File: src/rtl/uart_pkt_rx_pkg.sv
// Shared definitions for the UART packet receiver: FSM state encoding and
// default line-rate constants (65 MHz system clock, 9600 baud).
package uart_pkg;

    typedef enum logic [2:0] {
        IDLE_WAIT,
        ARMED,
        START,
        DATA,
        PARITY,
        STOP,
        GAP,
        DONE
    } state_t;

    localparam int CLK_HZ    = 65_000_000;
    localparam int BAUD_RATE = 9600;

    // Rounded to the nearest whole clock.
    localparam int CLK_PER_BIT = (CLK_HZ + BAUD_RATE / 2) / BAUD_RATE;

endpackage

File: src/rtl/uart_pkt_rx_sync_2ff.sv
// Two-flop synchroniser for the asynchronous serial pin; resets to the
// line's idle level (1) so no false falling edge appears out of reset.
module sync_2ff (
    input  logic clk_in,
    input  logic rst_n_in,
    input  logic d,
    output logic q
);

    logic meta;

    always_ff @(posedge clk_in or negedge rst_n_in) begin
        if (!rst_n_in) begin
            meta <= 1'b1;
            q    <= 1'b1;
        end else begin
            meta <= d;
            q    <= meta;
        end
    end

endmodule

File: src/rtl/uart_pkt_rx.sv
// UART packet receiver: idle qualification, mid-bit deframing of NUM_BYTES
// characters into one packet word. Define UART_PKT_RX_PARITY_EN for even parity.
module uart_pkt_rx #(
    parameter int CLK_PER_BIT = uart_pkg::CLK_PER_BIT,
    parameter int DATA_BITS   = 8,
    parameter int NUM_BYTES   = 21,
    parameter int IDLE_CLKS   = 130_000
) (
    input  logic                           clk_in,
    input  logic                           rst_n_in,
    input  logic                           sig_in,
    output logic [NUM_BYTES*DATA_BITS-1:0] data_out,
    output logic                           valid_out,
    output logic                           frame_err_out,
    output logic                           busy_out
);

    import uart_pkg::*;

    localparam int CW = $clog2(CLK_PER_BIT);
    localparam int IW = $clog2(IDLE_CLKS);
    localparam int BW = $clog2(NUM_BYTES) + 1;
    localparam int XW = $clog2(DATA_BITS) + 1;
    localparam int PW = NUM_BYTES * DATA_BITS;

    localparam logic [CW-1:0] BIT_FULL  = CW'(CLK_PER_BIT - 1);
    localparam logic [CW-1:0] BIT_HALF  = CW'(CLK_PER_BIT / 2 - 1);
    localparam logic [IW-1:0] IDLE_LAST = IW'(IDLE_CLKS - 1);
    localparam logic [BW-1:0] BYTE_LAST = BW'(NUM_BYTES - 1);
    localparam logic [XW-1:0] BIT_LAST  = XW'(DATA_BITS - 1);

    logic sig_s;
    logic sig_s_q;
    logic fall;
    logic bit_zero;

    state_t               state_q, state_d;
    logic [CW-1:0]        bit_cnt_q, bit_cnt_d;
    logic [IW-1:0]        idle_cnt_q, idle_cnt_d;
    logic [BW-1:0]        byte_idx_q, byte_idx_d;
    logic [XW-1:0]        bit_idx_q, bit_idx_d;
    logic [DATA_BITS-1:0] char_q, char_d;
    logic [PW-1:0]        pkt_q, pkt_d;
    logic [PW-1:0]        data_d;
    logic                 valid_d;
    logic                 err_d;

    sync_2ff u_sync (
        .clk_in   (clk_in),
        .rst_n_in (rst_n_in),
        .d        (sig_in),
        .q        (sig_s)
    );

    assign fall     = sig_s_q & ~sig_s;
    assign bit_zero = (bit_cnt_q == '0);
    assign busy_out = (state_q != IDLE_WAIT) && (state_q != ARMED);

    always_comb begin
        state_d    = state_q;
        bit_cnt_d  = bit_cnt_q;
        idle_cnt_d = idle_cnt_q;
        byte_idx_d = byte_idx_q;
        bit_idx_d  = bit_idx_q;
        char_d     = char_q;
        pkt_d      = pkt_q;
        data_d     = data_out;
        valid_d    = 1'b0;
        err_d      = 1'b0;

        case (state_q)
            // A low sample here does not block the transition; ARMED must
            // then see the line high before it accepts a start edge.
            IDLE_WAIT: begin
                if (idle_cnt_q == IDLE_LAST) begin
                    idle_cnt_d = '0;
                    state_d    = ARMED;
                end else if (!sig_s) begin
                    idle_cnt_d = '0;
                end else begin
                    idle_cnt_d = idle_cnt_q + 1'b1;
                end
            end

            ARMED: begin
                if (fall) begin
                    bit_cnt_d  = BIT_HALF;
                    byte_idx_d = '0;
                    bit_idx_d  = '0;
                    state_d    = START;
                end
            end

            START: begin
                if (bit_zero) begin
                    if (!sig_s) begin
                        bit_cnt_d = BIT_FULL;
                        bit_idx_d = '0;
                        state_d   = DATA;
                    end else begin
                        state_d = ARMED;
                    end
                end else begin
                    bit_cnt_d = bit_cnt_q - 1'b1;
                end
            end

            DATA: begin
                if (bit_zero) begin
                    char_d    = {sig_s, char_q[DATA_BITS-1:1]};
                    bit_cnt_d = BIT_FULL;
                    if (bit_idx_q == BIT_LAST) begin
`ifdef UART_PKT_RX_PARITY_EN
                        state_d = PARITY;
`else
                        state_d = STOP;
`endif
                    end else begin
                        bit_idx_d = bit_idx_q + 1'b1;
                    end
                end else begin
                    bit_cnt_d = bit_cnt_q - 1'b1;
                end
            end

`ifdef UART_PKT_RX_PARITY_EN
            // Even parity: data bits plus parity bit hold an even number of ones.
            PARITY: begin
                if (bit_zero) begin
                    if (^{char_q, sig_s} == 1'b0) begin
                        bit_cnt_d = BIT_FULL;
                        state_d   = STOP;
                    end else begin
                        err_d      = 1'b1;
                        idle_cnt_d = '0;
                        state_d    = IDLE_WAIT;
                    end
                end else begin
                    bit_cnt_d = bit_cnt_q - 1'b1;
                end
            end
`endif

            STOP: begin
                if (bit_zero) begin
                    if (sig_s) begin
                        pkt_d[int'(byte_idx_q)*DATA_BITS +: DATA_BITS] = char_q;
                        if (byte_idx_q == BYTE_LAST) begin
                            state_d = DONE;
                        end else begin
                            byte_idx_d = byte_idx_q + 1'b1;
                            idle_cnt_d = '0;
                            state_d    = GAP;
                        end
                    end else begin
                        err_d      = 1'b1;
                        idle_cnt_d = '0;
                        state_d    = IDLE_WAIT;
                    end
                end else begin
                    bit_cnt_d = bit_cnt_q - 1'b1;
                end
            end

            // Inter-character gap; too long a silence means a truncated packet.
            GAP: begin
                if (fall) begin
                    bit_cnt_d = BIT_HALF;
                    state_d   = START;
                end else if (idle_cnt_q == IDLE_LAST) begin
                    err_d      = 1'b1;
                    idle_cnt_d = '0;
                    state_d    = IDLE_WAIT;
                end else begin
                    idle_cnt_d = idle_cnt_q + 1'b1;
                end
            end

            DONE: begin
                data_d     = pkt_q;
                valid_d    = 1'b1;
                idle_cnt_d = '0;
                state_d    = IDLE_WAIT;
            end

            default: begin
                idle_cnt_d = '0;
                state_d    = IDLE_WAIT;
            end
        endcase
    end

    always_ff @(posedge clk_in or negedge rst_n_in) begin
        if (!rst_n_in) begin
            state_q       <= IDLE_WAIT;
            sig_s_q       <= 1'b1;
            bit_cnt_q     <= '0;
            idle_cnt_q    <= '0;
            byte_idx_q    <= '0;
            bit_idx_q     <= '0;
            char_q        <= '0;
            pkt_q         <= '0;
            data_out      <= '0;
            valid_out     <= 1'b0;
            frame_err_out <= 1'b0;
        end else begin
            state_q       <= state_d;
            sig_s_q       <= sig_s;
            bit_cnt_q     <= bit_cnt_d;
            idle_cnt_q    <= idle_cnt_d;
            byte_idx_q    <= byte_idx_d;
            bit_idx_q     <= bit_idx_d;
            char_q        <= char_d;
            pkt_q         <= pkt_d;
            data_out      <= data_d;
            valid_out     <= valid_d;
            frame_err_out <= err_d;
        end
    end

endmodule

File: config.mk
export PLATFORM = asap7
export DESIGN_NAME = uart_pkt_rx
export DESIGN_NICKNAME = d
export VERILOG_FILES = /design/src/rtl/uart_pkt_rx_pkg.sv /design/src/rtl/uart_pkt_rx_sync_2ff.sv /design/src/rtl/uart_pkt_rx.sv
export SDC_FILE = /design/constraint.sdc
export NUM_CORES = 1
export LEC_CHECK = 0
export ABC_AREA = 0
export ABC_CLOCK_PERIOD_IN_PS = 790
export BUFFER_PORTS_ARGS = -buffer_cell BUFx2_ASAP7_75t_R
export CORE_MARGIN = 0.75
export CORE_UTILIZATION = 64
export CORNER = WC
export CTS_CLUSTER_SIZE = 20
export DETAILED_ROUTE_END_ITERATION = 6
export GPL_ROUTABILITY_DRIVEN = 0
export PLACE_DENSITY = 0.86
export SLEW_MARGIN = 10
export SYNTH_ARGS = -nofsm -noshare
export SYNTH_HDL_FRONTEND = slang
export SYNTH_SLANG_ARGS = --single-unit
File: constraint.sdc
# times in ps, capacitances in fF
create_clock -name clk_in -period 790 [get_ports clk_in]
set_input_delay 39.5 -clock clk_in [delete_from_list [all_inputs] [get_ports clk_in]]
set_output_delay 39.5 -clock clk_in [all_outputs]
set_load 10 [all_outputs]
# After elaboration in Yosys (flattened, before gate mapping)
# Index checks and enable logic that the tools add are counted.
# word_totals
register_bits	392
in_bits	3
output_inout_bits	171
wordCells	109
# classes
addsub	5
eq_ne	26
n_shift	2
mux	44
bitwise_logic	3
n_reduce_logical	16
# op_table
op	n
bitwise mux 168 bit	1
variable shift 8 x 33 -> 168 bit, first input constant	1
variable part select 8 x 33 -> 168 bit	1
2-to-1 mux 17 bit	7
one-hot mux 17 bit (4 select lines)	1
2-to-1 mux 13 bit	5
one-hot mux 13 bit (4 select lines)	1
negation 9 -> 33 bit	1
2-to-1 mux 3 bit	9
2-to-1 mux 6 bit	4
inequality test 2 bit, second input constant	11
2-to-1 mux 4 bit	5
one-hot mux 3 bit (6 select lines)	1
adder 17 x 1 -> 17 bit, second input constant	1
equality test 17 bit, second input constant	1
logical NOT 13 bit	1
subtractor 13 x 1 -> 13 bit, second input constant	1
one-hot mux 4 bit (3 select lines)	1
one-hot mux 6 bit (2 select lines)	1
equality test 3 bit, second input constant	3
inequality test 3 bit, second input constant	3
AND reduction 4 bit	2
AND reduction 7 bit	1
adder 6 x 1 -> 6 bit, second input constant	1
other kinds (23)	32

# Logic depth before layout (Yosys ltp)
# Gate-level depths: netlist (run 1).
# logic_depth
word_depth	5
depth_mapped	11
mapped_depth_nobuf	6

# By module
# From an unflattened synthesis (run 1), not the netlist that was laid out.
# hier_totals
hier_cells	1684
area_unflattened_um2	260.647
# modules_own_cells
mod	instances	cells_per_inst	area_each_um2	seq_area_each_um2
uart_pkt_rx	1	1679	259.699	147.841
sync_2ff	1	5	0.948	0.758

# Least setup slack after synthesis (run 1)
# OpenSTA, ideal clock, no wires.
# synth_path
path_kind	register to register
start	register byte_idx_q[4]
end	register pkt_q[159]
setup_ps	34.5
arrival_ps	505.5
required_ps	755.5
path_slack_ps	250.0
stages_incl_launch_ff	9
n_path_buf	2
synth_period_minus_slack_ps	540.0
cell_sequence	DFFASRHQNx1 -> AND5x1 -> XNOR2x2 -> OR4x1 -> OR4x1 -> BUFx3 -> BUFx6f -> NAND2x1 -> OA21x2
# synth_between
elab_chain_len	3
elab_cells_between_ends	4
cone_classes	add/sub (1); shift (2); mux (1)
# synth_rtl
element	line_no	rtl
start, declared	uart_pkt_rx.sv:40	logic [BW-1:0] byte_idx_q, byte_idx_d;
start signal, assigned	uart_pkt_rx.sv:211	byte_idx_q <= byte_idx_d;
negation 9 -> 33 bit *	uart_pkt_rx.sv:147	pkt_d[int'(byte_idx_q)*DATA_BITS +: DATA_BITS] = char_q;
variable part select 8 x 33 -> 168 bit or variable shift 8 x 33 -> 168 bit (tied branches)	uart_pkt_rx.sv:147	
bitwise mux 168 bit *	uart_pkt_rx.sv:147	
end signal, assigned	uart_pkt_rx.sv:214	pkt_q <= pkt_d;
end, declared	uart_pkt_rx.sv:43	logic [PW-1:0] pkt_q, pkt_d;
# Every way passes the cells marked *; elsewhere a longest branch is shown, timed or not.
# A chain may end at the register's enable or synchronous reset.

# Worst setup path in the final report (run 1)
# layout_path
start	register byte_idx_q[0]
end	register pkt_q[153]
# The elaborated chain is that of the path after synthesis.

==> results of run 1 <==
critical path, stage by stage (launching register included):
cell and delay (ps):
DFFASRHQNx1 151, AND5x1 87, XNOR2x2 57, OR4x1 93
OR4x1 139, NAND2x1 40, OA21x2 38
layer usage:
layer	track usage, %	wire, um
M2	31.4	1660
M3	26.8	2620
M4	3.03	648
M5	2.53	134
M6	0	3
M7	0	0
logic make-up (layout without fill, tap and decap cells):
kind of cell | after synthesis | count (layout)
xor gates and xnor gates | 9 | 9
and+or+nand+nor | 537 | 537
AOI/OAI and AO/OA | 426 | 426
buffers and inverters | 318 | 493
other | 1 | 392
DFF | 392 | 392
path summary, 6_finish.rpt:
check                      depth (start not counted)  slack [ps]                   endpoint                      start
min in group clk_in                                6          19      u_sync.meta$_DFF_PN1_                     sig_in
setup / recovery                                   6         141     pkt_q[153]$_DFFE_PN0P_  byte_idx_q[0]$_DFFE_PN0P_
hold / removal                                     5          14  data_out[154]$_DFFE_PN0P_                   rst_n_in
setup reg to reg                                   6         141     pkt_q[153]$_DFFE_PN0P_  byte_idx_q[0]$_DFFE_PN0P_
hold reg to reg                                    1          72         u_sync.q$_DFF_PN1_      u_sync.meta$_DFF_PN1_
max in group asynchronous                          5         649      u_sync.meta$_DFF_PN1_                   rst_n_in
through the flow:
stage | cells | power (mW) | instance area (um^2)
6_report | 2397 | 0.673 | 302
5_1_grt | 2397 | 0.692 | 302
4_1_cts | 2393 | 0.673 | 302
3_5_place_dp | 2301 | 0.280 | 288
3_3_place_gp | 2301 | 0.280 | 288
2_1_floorplan | 2074 | 0.271 | 278
layout by cell type, fill, tap and decap left out, types with 4 or more instances in the layout:
cell	netlist	layout
OR4x1	12	12
DFFASRHQNx1	392	392
AND2x2	52	52
BUFx2	85	205
AND4x1	9	9
BUFx4	0	5
AOI21x1	44	44
BUFx6f	6	7
BUFx10	0	7
XNOR2x2	4	4
AO21x1	33	33
XOR2x2	5	5
OA211x2	8	8
OAI21x1	23	23
BUFx8	0	58
NOR2x1	26	26
INVx1	203	203
NAND2x1	326	326
TIEHIx1	1	392
OA21x2	305	305
AO32x1	8	8
OR5x1	7	7
OR2x2	8	8
AND3x1	43	43
AND5x1	5	5
OR3x1	43	43
flip-flops by register name (all words and copies together), names as in the netlist:
register,count
data_out,168
pkt_q,168
idle_cnt_q,17
bit_cnt_q,13
char_q,8
byte_idx_q,6
bit_idx_q,4
state_q,3
frame_err_out,1
sig_s_q,1
u_sync.meta,1
u_sync.q,1
valid_out,1
cell type report:
class | instances | area [um^2]
flip-flops and latches | 392 | 149
fillers | 2009 | 100
multi-input cells | 972 | 94.2
tie cells | 392 | 17.1
repair buffers | 205 | 15.8
clock buffers | 81 | 12.7
inverters | 205 | 9.00
well taps | 148 | 4.32
clock inverters | 2 | 0.394
power breakdown:
part / leakage, nW / internal [mW] / switching [mW]
sequential: 704 / 0.249 / 0.000618
clock: 238 / 0.238 / 0.159
combinational: 2540 / 0.00223 / 0.0207
==> run metrics, run 1 <==
status finished clean; critical path class flip-flop to flip-flop; layout cell share with drive strength beyond 1 30.1%; Total GRT Usage 12.9%; CP Launch Type flip-flop; worst min-delay path class input port to asynchronous set/reset pin; final setup TNS 0 ps; Peak VDD IR 1.06 mV; WL per Instance 2.11 um; CTS tree built; Synth area leaders DFFASRHQNx1 (57%), OA21x2 (12%), NAND2x1 (11%); Tcrit/Tclk final 82.2%; # rows 74; clock buffer depth 3; synth cell count leaders DFFASRHQNx1 (392), NAND2x1 (326), OA21x2 (305), INVx1 (203), BUFx2 (85); pin slew with the least headroom to its limit 254 ps; Crit path arrival time 763 ps; clock slew at reported path FFs 23 ps; Async S/R FF share, synth 100%; largest net degree at the start of global routing 86; vias per inst 7.15; core footprint 402 um^2; nets 2,217; die area 470 um^2; Post-CTS Setup Inserts 0; synthesized area 261 um^2; Fmax achieved 1540 MHz; Simple-Gate Fraction of Synth Area 18.5%; hpwl dp 3.43 mm; XOR/XNOR Fraction of Synth Area 0.553%; Clock Skews 12.1 ps; pre-CTS setup slack 156 ps; Area Growth Syn to Fin 15.8%; DR DRC count 0; # setup viols final 0; Min Hold Slack 13.8 ps; die width 21.7 um; area share of the largest cell type after synthesis 57.0%; power per cell area 2230 nW/um^2; largest family of logic cells by synthesized area simple AND/OR/NAND/NOR gates; #FFs+latches synth 392; ANT cells 0; Hold Fails Final Rpt 0; clk root buf BUFx4; sequential area share after synthesis 57.0%; Buffers on Ports 173; die extent in y 21.7 um; ANT nets after route 0; RSZ-0062 raised after global routing false; Clk Latency, worst-skew pair 151 ps; DRT iter0 DRCs 550; first-pass GRT wire length 8.01 mm; final setup margin 141 ps; gr ovfl total 0; Critical Path End Type flip-flop; post-synthesis compound-gate area fraction 17.1%; post-synth cell types 35; top cell type by total area after synthesis DFFASRHQNx1; yosys warns 1; Most used DFF post-synth DFFASRHQNx1; peak fanout along the critical path 16; Slew HR 20.6%; post-synthesis area per instance 0.155 um^2; LEAKAGE 3480 nW; Starting Density 64.8%; Max Slew Vio Count 0; Ports 174; Num CTS Buffers 46; CTS Sinks 392; adder-cell share of the synthesized area 0%; Max-cap violations 0; Detailed Routing Iterations Pass 1 4; Tmin final 649 ps; Crit path required time 904 ps; most numerous cell in the Yosys netlist DFFASRHQNx1; hold buffer count at cts 9; Clock H-tree levels 2; Gate Count Post-Synth 1,683; WL final 5.06 mm; via count 17,137; number of global-route vias before repair 15,253; Final Util 75.1%
No activity file was read; power rests on OpenSTA's default activity.
==> run 2, diff against run 1 <==
--- a/config.mk
+++ b/config.mk
@@ -6,15 +6,15 @@
 export NUM_CORES = 1
 export LEC_CHECK = 0
 export ABC_AREA = 0
-export ABC_CLOCK_PERIOD_IN_PS = 790
+export ABC_CLOCK_PERIOD_IN_PS = 580
 export BUFFER_PORTS_ARGS = -buffer_cell BUFx2_ASAP7_75t_R
 export CORE_MARGIN = 0.75
-export CORE_UTILIZATION = 64
+export CORE_UTILIZATION = 54
 export CORNER = WC
 export CTS_CLUSTER_SIZE = 20
 export DETAILED_ROUTE_END_ITERATION = 6
 export GPL_ROUTABILITY_DRIVEN = 0
-export PLACE_DENSITY = 0.86
+export PLACE_DENSITY = 0.78
 export SLEW_MARGIN = 10
 export SYNTH_ARGS = -nofsm -noshare
 export SYNTH_HDL_FRONTEND = slang
==> constraint.sdc (replaced) <==
# times in ps, capacitances in fF
create_clock -name clk_in -period 580 [get_ports clk_in]
set_input_delay 29 -clock clk_in [delete_from_list [all_inputs] [get_ports clk_in]]
set_output_delay 29 -clock clk_in [all_outputs]
set_load 10 [all_outputs]
==> run 2 against run 1 <==
Cell count fell by 0.21%. Sequential cell count is the same. Die area grew 17%. Clock-buffer cell count decreased by 55. Critical endpoint is now pkt_q[83]$_DFFE_PN0P_. Highest routed layer unchanged. Global-route usage down 1.9 points. Via count fell by 1.5%. Critical path depth rose by 1. Critical path type unchanged.
==> run metrics, run 2 (synthesis results as in run 1) <==
die width 23.5 um (+8.3%); Buffers & Inverters on Critical Path 2 (+2); Combinational Power Share 4.4% (+0.6 points); Clk Latency, worst-skew pair 137 ps (-14 ps); Sw Share 29.5% (+2.6 points); Total GRT Usage 11.1% (-1.9 points); status finished clean; Reg power frac 43.4% (+6.2 points); Crit-path slowest cell OR5x1; largest net degree at the start of global routing 84 (-2.3%); Area Growth Syn to Fin 15.0%; total internal power 0.551 mW (+13%); Crit path arrival time 669 ps (-94 ps); Tmin final 568 ps (-81.0 ps); Min Hold Slack 8.32 ps (-5.45 ps); slowest stage delay, CP 131 ps (-21 ps); Hold Fails Final Rpt 0 (unchanged); Max Slew Vio Count 0 (unchanged); Final Cell Area 300 um^2 (-0.73%); Ports 174 (unchanged); nets 2,230 (+0.59%); pin slew with the least headroom to its limit 257 ps (+3.07 ps); # rows 81 (+9.5%); Max-cap violations 0 (unchanged); clock slew at reported path FFs 23 ps (about the same); M2 Routed Length 1.86 mm (+12%); worst min-delay path class input port to asynchronous set/reset pin; Crit path required time 680 ps (-223 ps); Slew HR 19.7% (-0.96 points); footprint of the multi-input gates 94.2 um^2 (about the same); M3 wire len 2.67 mm (+2.2%); layout cell share with drive strength beyond 1 29.7% (-0.37 points); M4 WL post-DR 475 um (-27%); Buffers on Ports 173 (unchanged); DP Cell Count 2,355 (+2.3%); Num CTS Buffers 23 (-50%); commonest non-fill, non-tap cells in the layout DFFASRHQNx1 (392), TIEHIx1 (392), NAND2x1 (326); Final Util 62.6% (-13 points); Detailed Routing Iterations Pass 1 6 (+2); die extent in y 23.5 um (+8.3%); RSZ-0062 raised after global routing false; Fmax achieved 1760 MHz (+14%); Largest regs data_out: 168 flops, pkt_q: 168 flops, idle_cnt_q: 17 flops; number of global-route vias before repair 15,180 (-0.48%); post-route insts no fill 2,392 (-0.21%); ANT nets after route 0 (unchanged); crit path cell chain BUFx6f, AND4x1, XNOR2x2, NAND3x1, OR5x1, BUFx3, AOI21x1; WL final 5.14 mm (+1.5%); critical path's top delay family simple AND/OR/NAND/NOR gates; Net Sw Power 0.232 mW (+28%); vias per inst 7.06 (-1.3%); power per cell area 2620 nW/um^2 (+18%); via count 16,881 (-1.5%); critical path class flip-flop to flip-flop; R2R Setup Slk 12 ps (-129 ps); clock buffer depth 3 (unchanged); Clk pwr share 52.3% (-6.7 points); first-pass GRT wire length 8.06 mm (+0.59%); Placed Area 292 um^2 (+1.3%); LEAKAGE 3480 nW (about the same); final setup margin 11.5 ps (-129 ps); Fillers 2,461 (+22%); CTS Sinks 392 (unchanged); Clock H-tree levels 1 (-1); WL per Instance 2.15 um (+1.7%); die area 551 um^2 (+17%); Critical Path End Type flip-flop; clk root buf BUFx8; gr ovfl total 0 (unchanged); Clock Skews 15.5 ps (+3.41 ps); pre-CTS setup slack 20.1 ps (-136 ps); DR DRC count 0 (unchanged); Sequential cell area 149 um^2 (unchanged); CTS tree built; DRT iter0 DRCs 567 (+3.1%); final setup TNS 0 ps (unchanged); Tcrit/Tclk final 98.0% (+16 points); hpwl dp 3.62 mm (+5.5%); CP Launch Type flip-flop; total power 0.786 mW (+17%); reg-to-reg critical path startpoint byte_idx_q[1]$_DFFE_PN0P_; Peak VDD IR 2.61 mV (+150%); core footprint 479 um^2 (+19%); # setup viols final 0 (unchanged); cells on worst reg2reg path 7 (+1); Starting Density 54.4% (-10 points); peak fanout along the critical path 10 (-6); FF-to-FF End pkt_q[83]$_DFFE_PN0P_; ANT cells 0 (unchanged)
[run 2: cell types whose count changed in the layout (fill, tap and decap cells not counted), moves of 2 or more]
cell,delta
BUFx10,-7
BUFx16f,+20
BUFx4,-5
BUFx4f,-2
OR4x1,-3
BUFx6f,+2
BUFx3,+12
BUFx2,+12
BUFx8,-52
OR4x2,+3
[run 2: worst max path at each step]
stage / startpoint / end / slack (ps) / cells past startpoint
6_report: byte_idx_q[1]$_DFFE_PN0P_ / pkt_q[83]$_DFFE_PN0P_ / 12 / 7
5_1_grt: byte_idx_q[1]$_DFFE_PN0P_ / pkt_q[83]$_DFFE_PN0P_ / 0.1 / 7
4_1_cts: byte_idx_q[1]$_DFFE_PN0P_ / pkt_q[12]$_DFFE_PN0P_ / 14 / 7
3_5_place_dp: byte_idx_q[1]$_DFFE_PN0P_ / pkt_q[8]$_DFFE_PN0P_ / 20 / 7
3_3_place_gp: byte_idx_q[1]$_DFFE_PN0P_ / pkt_q[158]$_DFFE_PN0P_ / 31 / 7
2_1_floorplan: byte_idx_q[4]$_DFFE_PN0P_ / pkt_q[159]$_DFFE_PN0P_ / 40 / 8
[run 2: what timing repair did]
item,4_1_cts,5_1_grt
hold buffers,9,0
endpoints found under the setup margin,0,13
hold endpoints to repair,74,0
setup buffers,0,0
[run 2: power by group through the flow]
stage                     Sequential, mW  Clock, mW  Combinational (mW)
final                              0.341      0.411              0.0343
after global routing               0.341      0.432              0.0374
after CTS                          0.341      0.415              0.0336
after detailed placement           0.349          0              0.0326
after global placement             0.349          0              0.0323
after floorplan                    0.349          0              0.0187
[run 2: cell type report]
class | instances | share of cell area (%)
Inverter | 205 | 3.00
Clock inverter | 2 | 0.0729
Tap cell | 162 | 1.58
Sequential cell | 392 | 49.5
Tie cell | 392 | 5.72
Clock buffer | 26 | 2.42
Timing Repair Buffer | 241 | 6.25
Multi-Input combinational cell | 972 | 31.4
[run 2: worst min-delay path: stages]
cell	delay, ps
BUFx2	19
BUFx2	23
BUFx2	23
BUFx8	38
BUFx6f	55
[run 2: per-layer routing]
| metal | track usage (%) | part of all wire, % |
|---|---|---|
| M7 | 0 | 0 |
| M6 | 0 | 0.019 |
| M5 | 1.91 | 2.4 |
| M4 | 1.68 | 9.2 |
| M3 | 23.5 | 52 |
| M2 | 27.3 | 36 |
==> run 3, diff against run 2 <==
--- a/config.mk
+++ b/config.mk
@@ -5,17 +5,20 @@
 export SDC_FILE = /design/constraint.sdc
 export NUM_CORES = 1
 export LEC_CHECK = 0
-export ABC_AREA = 0
+export ABC_AREA = 1
 export ABC_CLOCK_PERIOD_IN_PS = 580
 export BUFFER_PORTS_ARGS = -buffer_cell BUFx2_ASAP7_75t_R
+export CORE_ASPECT_RATIO = 0.7
 export CORE_MARGIN = 0.75
-export CORE_UTILIZATION = 54
+export CORE_UTILIZATION = 55
 export CORNER = WC
 export CTS_CLUSTER_SIZE = 20
 export DETAILED_ROUTE_END_ITERATION = 6
 export GPL_ROUTABILITY_DRIVEN = 0
-export PLACE_DENSITY = 0.78
+export PLACE_DENSITY = 0.79
 export SLEW_MARGIN = 10
 export SYNTH_ARGS = -nofsm -noshare
 export SYNTH_HDL_FRONTEND = slang
+export SYNTH_HIERARCHICAL = 1
+export SYNTH_MINIMUM_KEEP_SIZE = 0
 export SYNTH_SLANG_ARGS = --single-unit
==> run 3 against run 2 <==
Wire length up 25%. Worst hold slack better by 5.4 ps. Setup slack got worse by 0.82 ps. Total power grew 0.22%. Clock skew decreased by 1.4 ps. Utilization increased by 1.2 points. Critical path depth increased by 2. Register-to-register slack hardly changed. Cell count increased by 22%. Sequential share of layout area shrank 6.7 points. Critical endpoint is now pkt_q[9]$_DFFE_PN0P_. Largest power group unchanged. Highest routed layer unchanged.
==> run metrics, run 3 <==
status finished clean; post-route insts no fill 2,908 (+22%); Buffers on Ports 173 (unchanged); CTS tree built; clock slew at reported path FFs 23 ps (about the same); pin slew with the least headroom to its limit 236 ps (-20.8 ps); Gate Count Post-Synth 2,131 (+27%); Slew HR 26.1% (+6.5 points); vias per inst 7.10 (+0.56%); Most used DFF post-synth DFFASRHQNx1; core footprint 545 um^2 (+14%); nets 2,728 (+22%); DRT iter0 DRCs 637 (+12%); Total GRT Usage 12.4% (+1.4 points); post-synthesis area per instance 0.142 um^2 (-8.3%); clk root buf BUFx8; most numerous cell in the Yosys netlist INVx1; die extent in y 21.1 um (-10%); clock buffer depth 3 (unchanged); Placed Area 337 um^2 (+16%); via count 20,638 (+22%); adder-cell share of the synthesized area 0% (unchanged); Synth area leaders DFFASRHQNx1 (49%), OAI21x1 (12%), NOR2x1 (7.1%); most used cell, CP AOI21x1; largest family of logic cells by synthesized area simple AND/OR/NAND/NOR gates; commonest non-fill, non-tap cells in the layout INVx1 (402), DFFASRHQNx1 (392), TIEHIx1 (392); Crit path arrival time 668 ps (about the same); post-synthesis compound-gate area fraction 19.1% (+2.0 points); Tmin final 569 ps (+0.819 ps); Hold Fails Final Rpt 0 (unchanged); synth cell count leaders INVx1 (407), DFFASRHQNx1 (392), OAI21x1 (301), NOR2x1 (245), AO21x1 (196); synthesized area 303 um^2 (+16%); Final Cell Area 347 um^2 (+16%); final setup margin 10.7 ps (-0.819 ps); Critical Path End Type flip-flop; ANT cells 0 (unchanged); XOR/XNOR Fraction of Synth Area 0.848% (+0.29 points); peak fanout along the critical path 7 (-3); sequential area share after synthesis 49.1% (-7.9 points); Ports 174 (unchanged); post-synth cell types 36 (+2.9%); Peak VDD IR 1.69 mV (-35%); Async S/R FF share, synth 100% (unchanged); Crit-path slowest cell DFFASRHQNx1; Max-cap violations 0 (unchanged); # rows 72 (-11%); total power 0.788 mW (+0.22%); Detailed Routing Iterations Pass 1 4 (-2); cells on worst reg2reg path 9 (+2); #FFs+latches synth 392 (unchanged); CP Launch Type flip-flop; DP Cell Count 2,862 (+22%); Crit path required time 679 ps (-2 ps); critical path class flip-flop to flip-flop; worst min-delay path class input port to asynchronous set/reset pin; gr ovfl total 0 (unchanged); Num CTS Buffers 23 (unchanged); DR DRC count 0 (unchanged); Simple-Gate Fraction of Synth Area 22.1% (+3.6 points); WL per Instance 2.21 um (+3.0%); hpwl dp 4.82 mm (+33%); crit path cell chain NAND2x1, NOR2x2, AOI21x1, INVx1, AOI21x1, BUFx2, NAND2x1, OA21x2, AOI21x1; slowest stage delay, CP 121 ps (-10 ps); top cell type by total area after synthesis DFFASRHQNx1; WL final 6.43 mm (+25%); largest net degree at the start of global routing 86 (+2.4%); final setup TNS 0 ps (unchanged); die width 29.5 um (+26%); Clock H-tree levels 1 (unchanged); Clock Skews 14.1 ps (-1.43 ps); power per cell area 2270 nW/um^2 (-13%); CTS Sinks 392 (unchanged); commonest non-fill, non-tap cell in the layout INVx1; pre-CTS setup slack -31.6 ps (-51.7 ps); first-pass GRT wire length 10.0 mm (+25%); LEAKAGE 3760 nW (+8.1%); # setup viols final 0 (unchanged); number of global-route vias before repair 18,576 (+22%); die area 624 um^2 (+13%); Clk Latency, worst-skew pair 135 ps (-2 ps); Max Slew Vio Count 0 (unchanged); Area Growth Syn to Fin 14.7%; Largest regs data_out: 168 flops, pkt_q: 168 flops, idle_cnt_q: 17 flops; Fmax achieved 1760 MHz (-0.14%); Tcrit/Tclk final 98.2% (+0.14 points); layout cell share with drive strength beyond 1 15.3% (-14 points); area share of the largest cell type after synthesis 49.1% (-7.9 points); yosys warns 33 (+32); ANT nets after route 0 (unchanged); Starting Density 55.6% (+1.2 points)
==> run 3: cell count changes after synthesis, sizes merged, moves of 22 or more <==
| cell | previous run | this run |
|---|---|---|
| INV | 205 | 417 |
| OAI21 | 23 | 301 |
| OA21 | 305 | 7 |
| AOI21 | 44 | 22 |
| NAND2 | 327 | 201 |
| NOR2 | 26 | 253 |
| NAND3 | 1 | 91 |
| AO21 | 33 | 196 |
==> run 3: metrics by stage <==
stage / hold WS [ps] / utilization (%)
4_1_cts: 16.8 / 63.6
6_report: 13.8 / 63.7
3_5_place_dp: 36.3 / 61.9
3_3_place_gp: 36.3 / 61.9
2_1_floorplan: -13.8 / -
5_1_grt: 17.7 / 63.7
==> run 3: final timing paths <==
check	from	end	slack, ps
max reg2reg	byte_idx_q[0]$_DFFE_PN0P_	pkt_q[9]$_DFFE_PN0P_	11
min reg2reg	u_sync/meta$_DFF_PN1_	u_sync/q$_DFF_PN1_	74
max in group asynchronous	rst_n_in	data_out[29]$_DFFE_PN0P_	454
min	rst_n_in	data_out[154]$_DFFE_PN0P_	14
max	byte_idx_q[0]$_DFFE_PN0P_	pkt_q[9]$_DFFE_PN0P_	11
min in group clk_in	sig_in	u_sync/meta$_DFF_PN1_	24
==> run 3: repair_timing <==
item	in CTS	in global routing
endpoints found under the setup margin	60	99
pin swaps	2	3
hold buffers	9	0
endpoints found under the hold margin	54	0
setup buffers	2	8
==> run 3: per-layer routing <==
metal  global-route usage, %  wire length (um)  up-vias  part of all wire (%)
M7                         0                 0        -                     0
M3                      24.4              3120     1638                    48
M4                      3.79               950      204                    15
M5                      1.94               165       12                   2.6
M6                     0.192                14        0                  0.22
M2                      31.1              2190    11375                    34
M1                         -                 -     7409                     -
==> run 3: cell type report <==
cell class                 count  area [um^2]
sequential                   392          149
multi-input combinational   1216          128
tap                          181         5.28
tie                          392         17.1
clock inverter                 1       0.0729
fill                        2757          198
timing repair buffer         283         22.2
inverter                     417         18.6
clock buffer                  26         7.26
==> run 3: cell families after synthesis <==
family,after synthesis
AO/OA/AOI/OAI,541
XOR/XNOR,16
flip-flops,392
other,2
AND/OR/NAND/NOR,659
buffers and inverters,521
==> run 3: where the power goes <==
| part | switching [mW] | internal, mW |
|---|---|---|
| Clock | 0.205 | 0.207 |
| Combinational | 0.0293 | 0.00337 |
| Sequential | 0.000614 | 0.339 |
==> run 3: worst max-delay path: cells and delay by family (launching register included) <==
family / cells / cell delay, ps
AOI/OAI and AO/OA: 4 / 174
DFF: 1 / 121
and+or+nand+nor: 3 / 136
buffers and inverters: 2 / 98
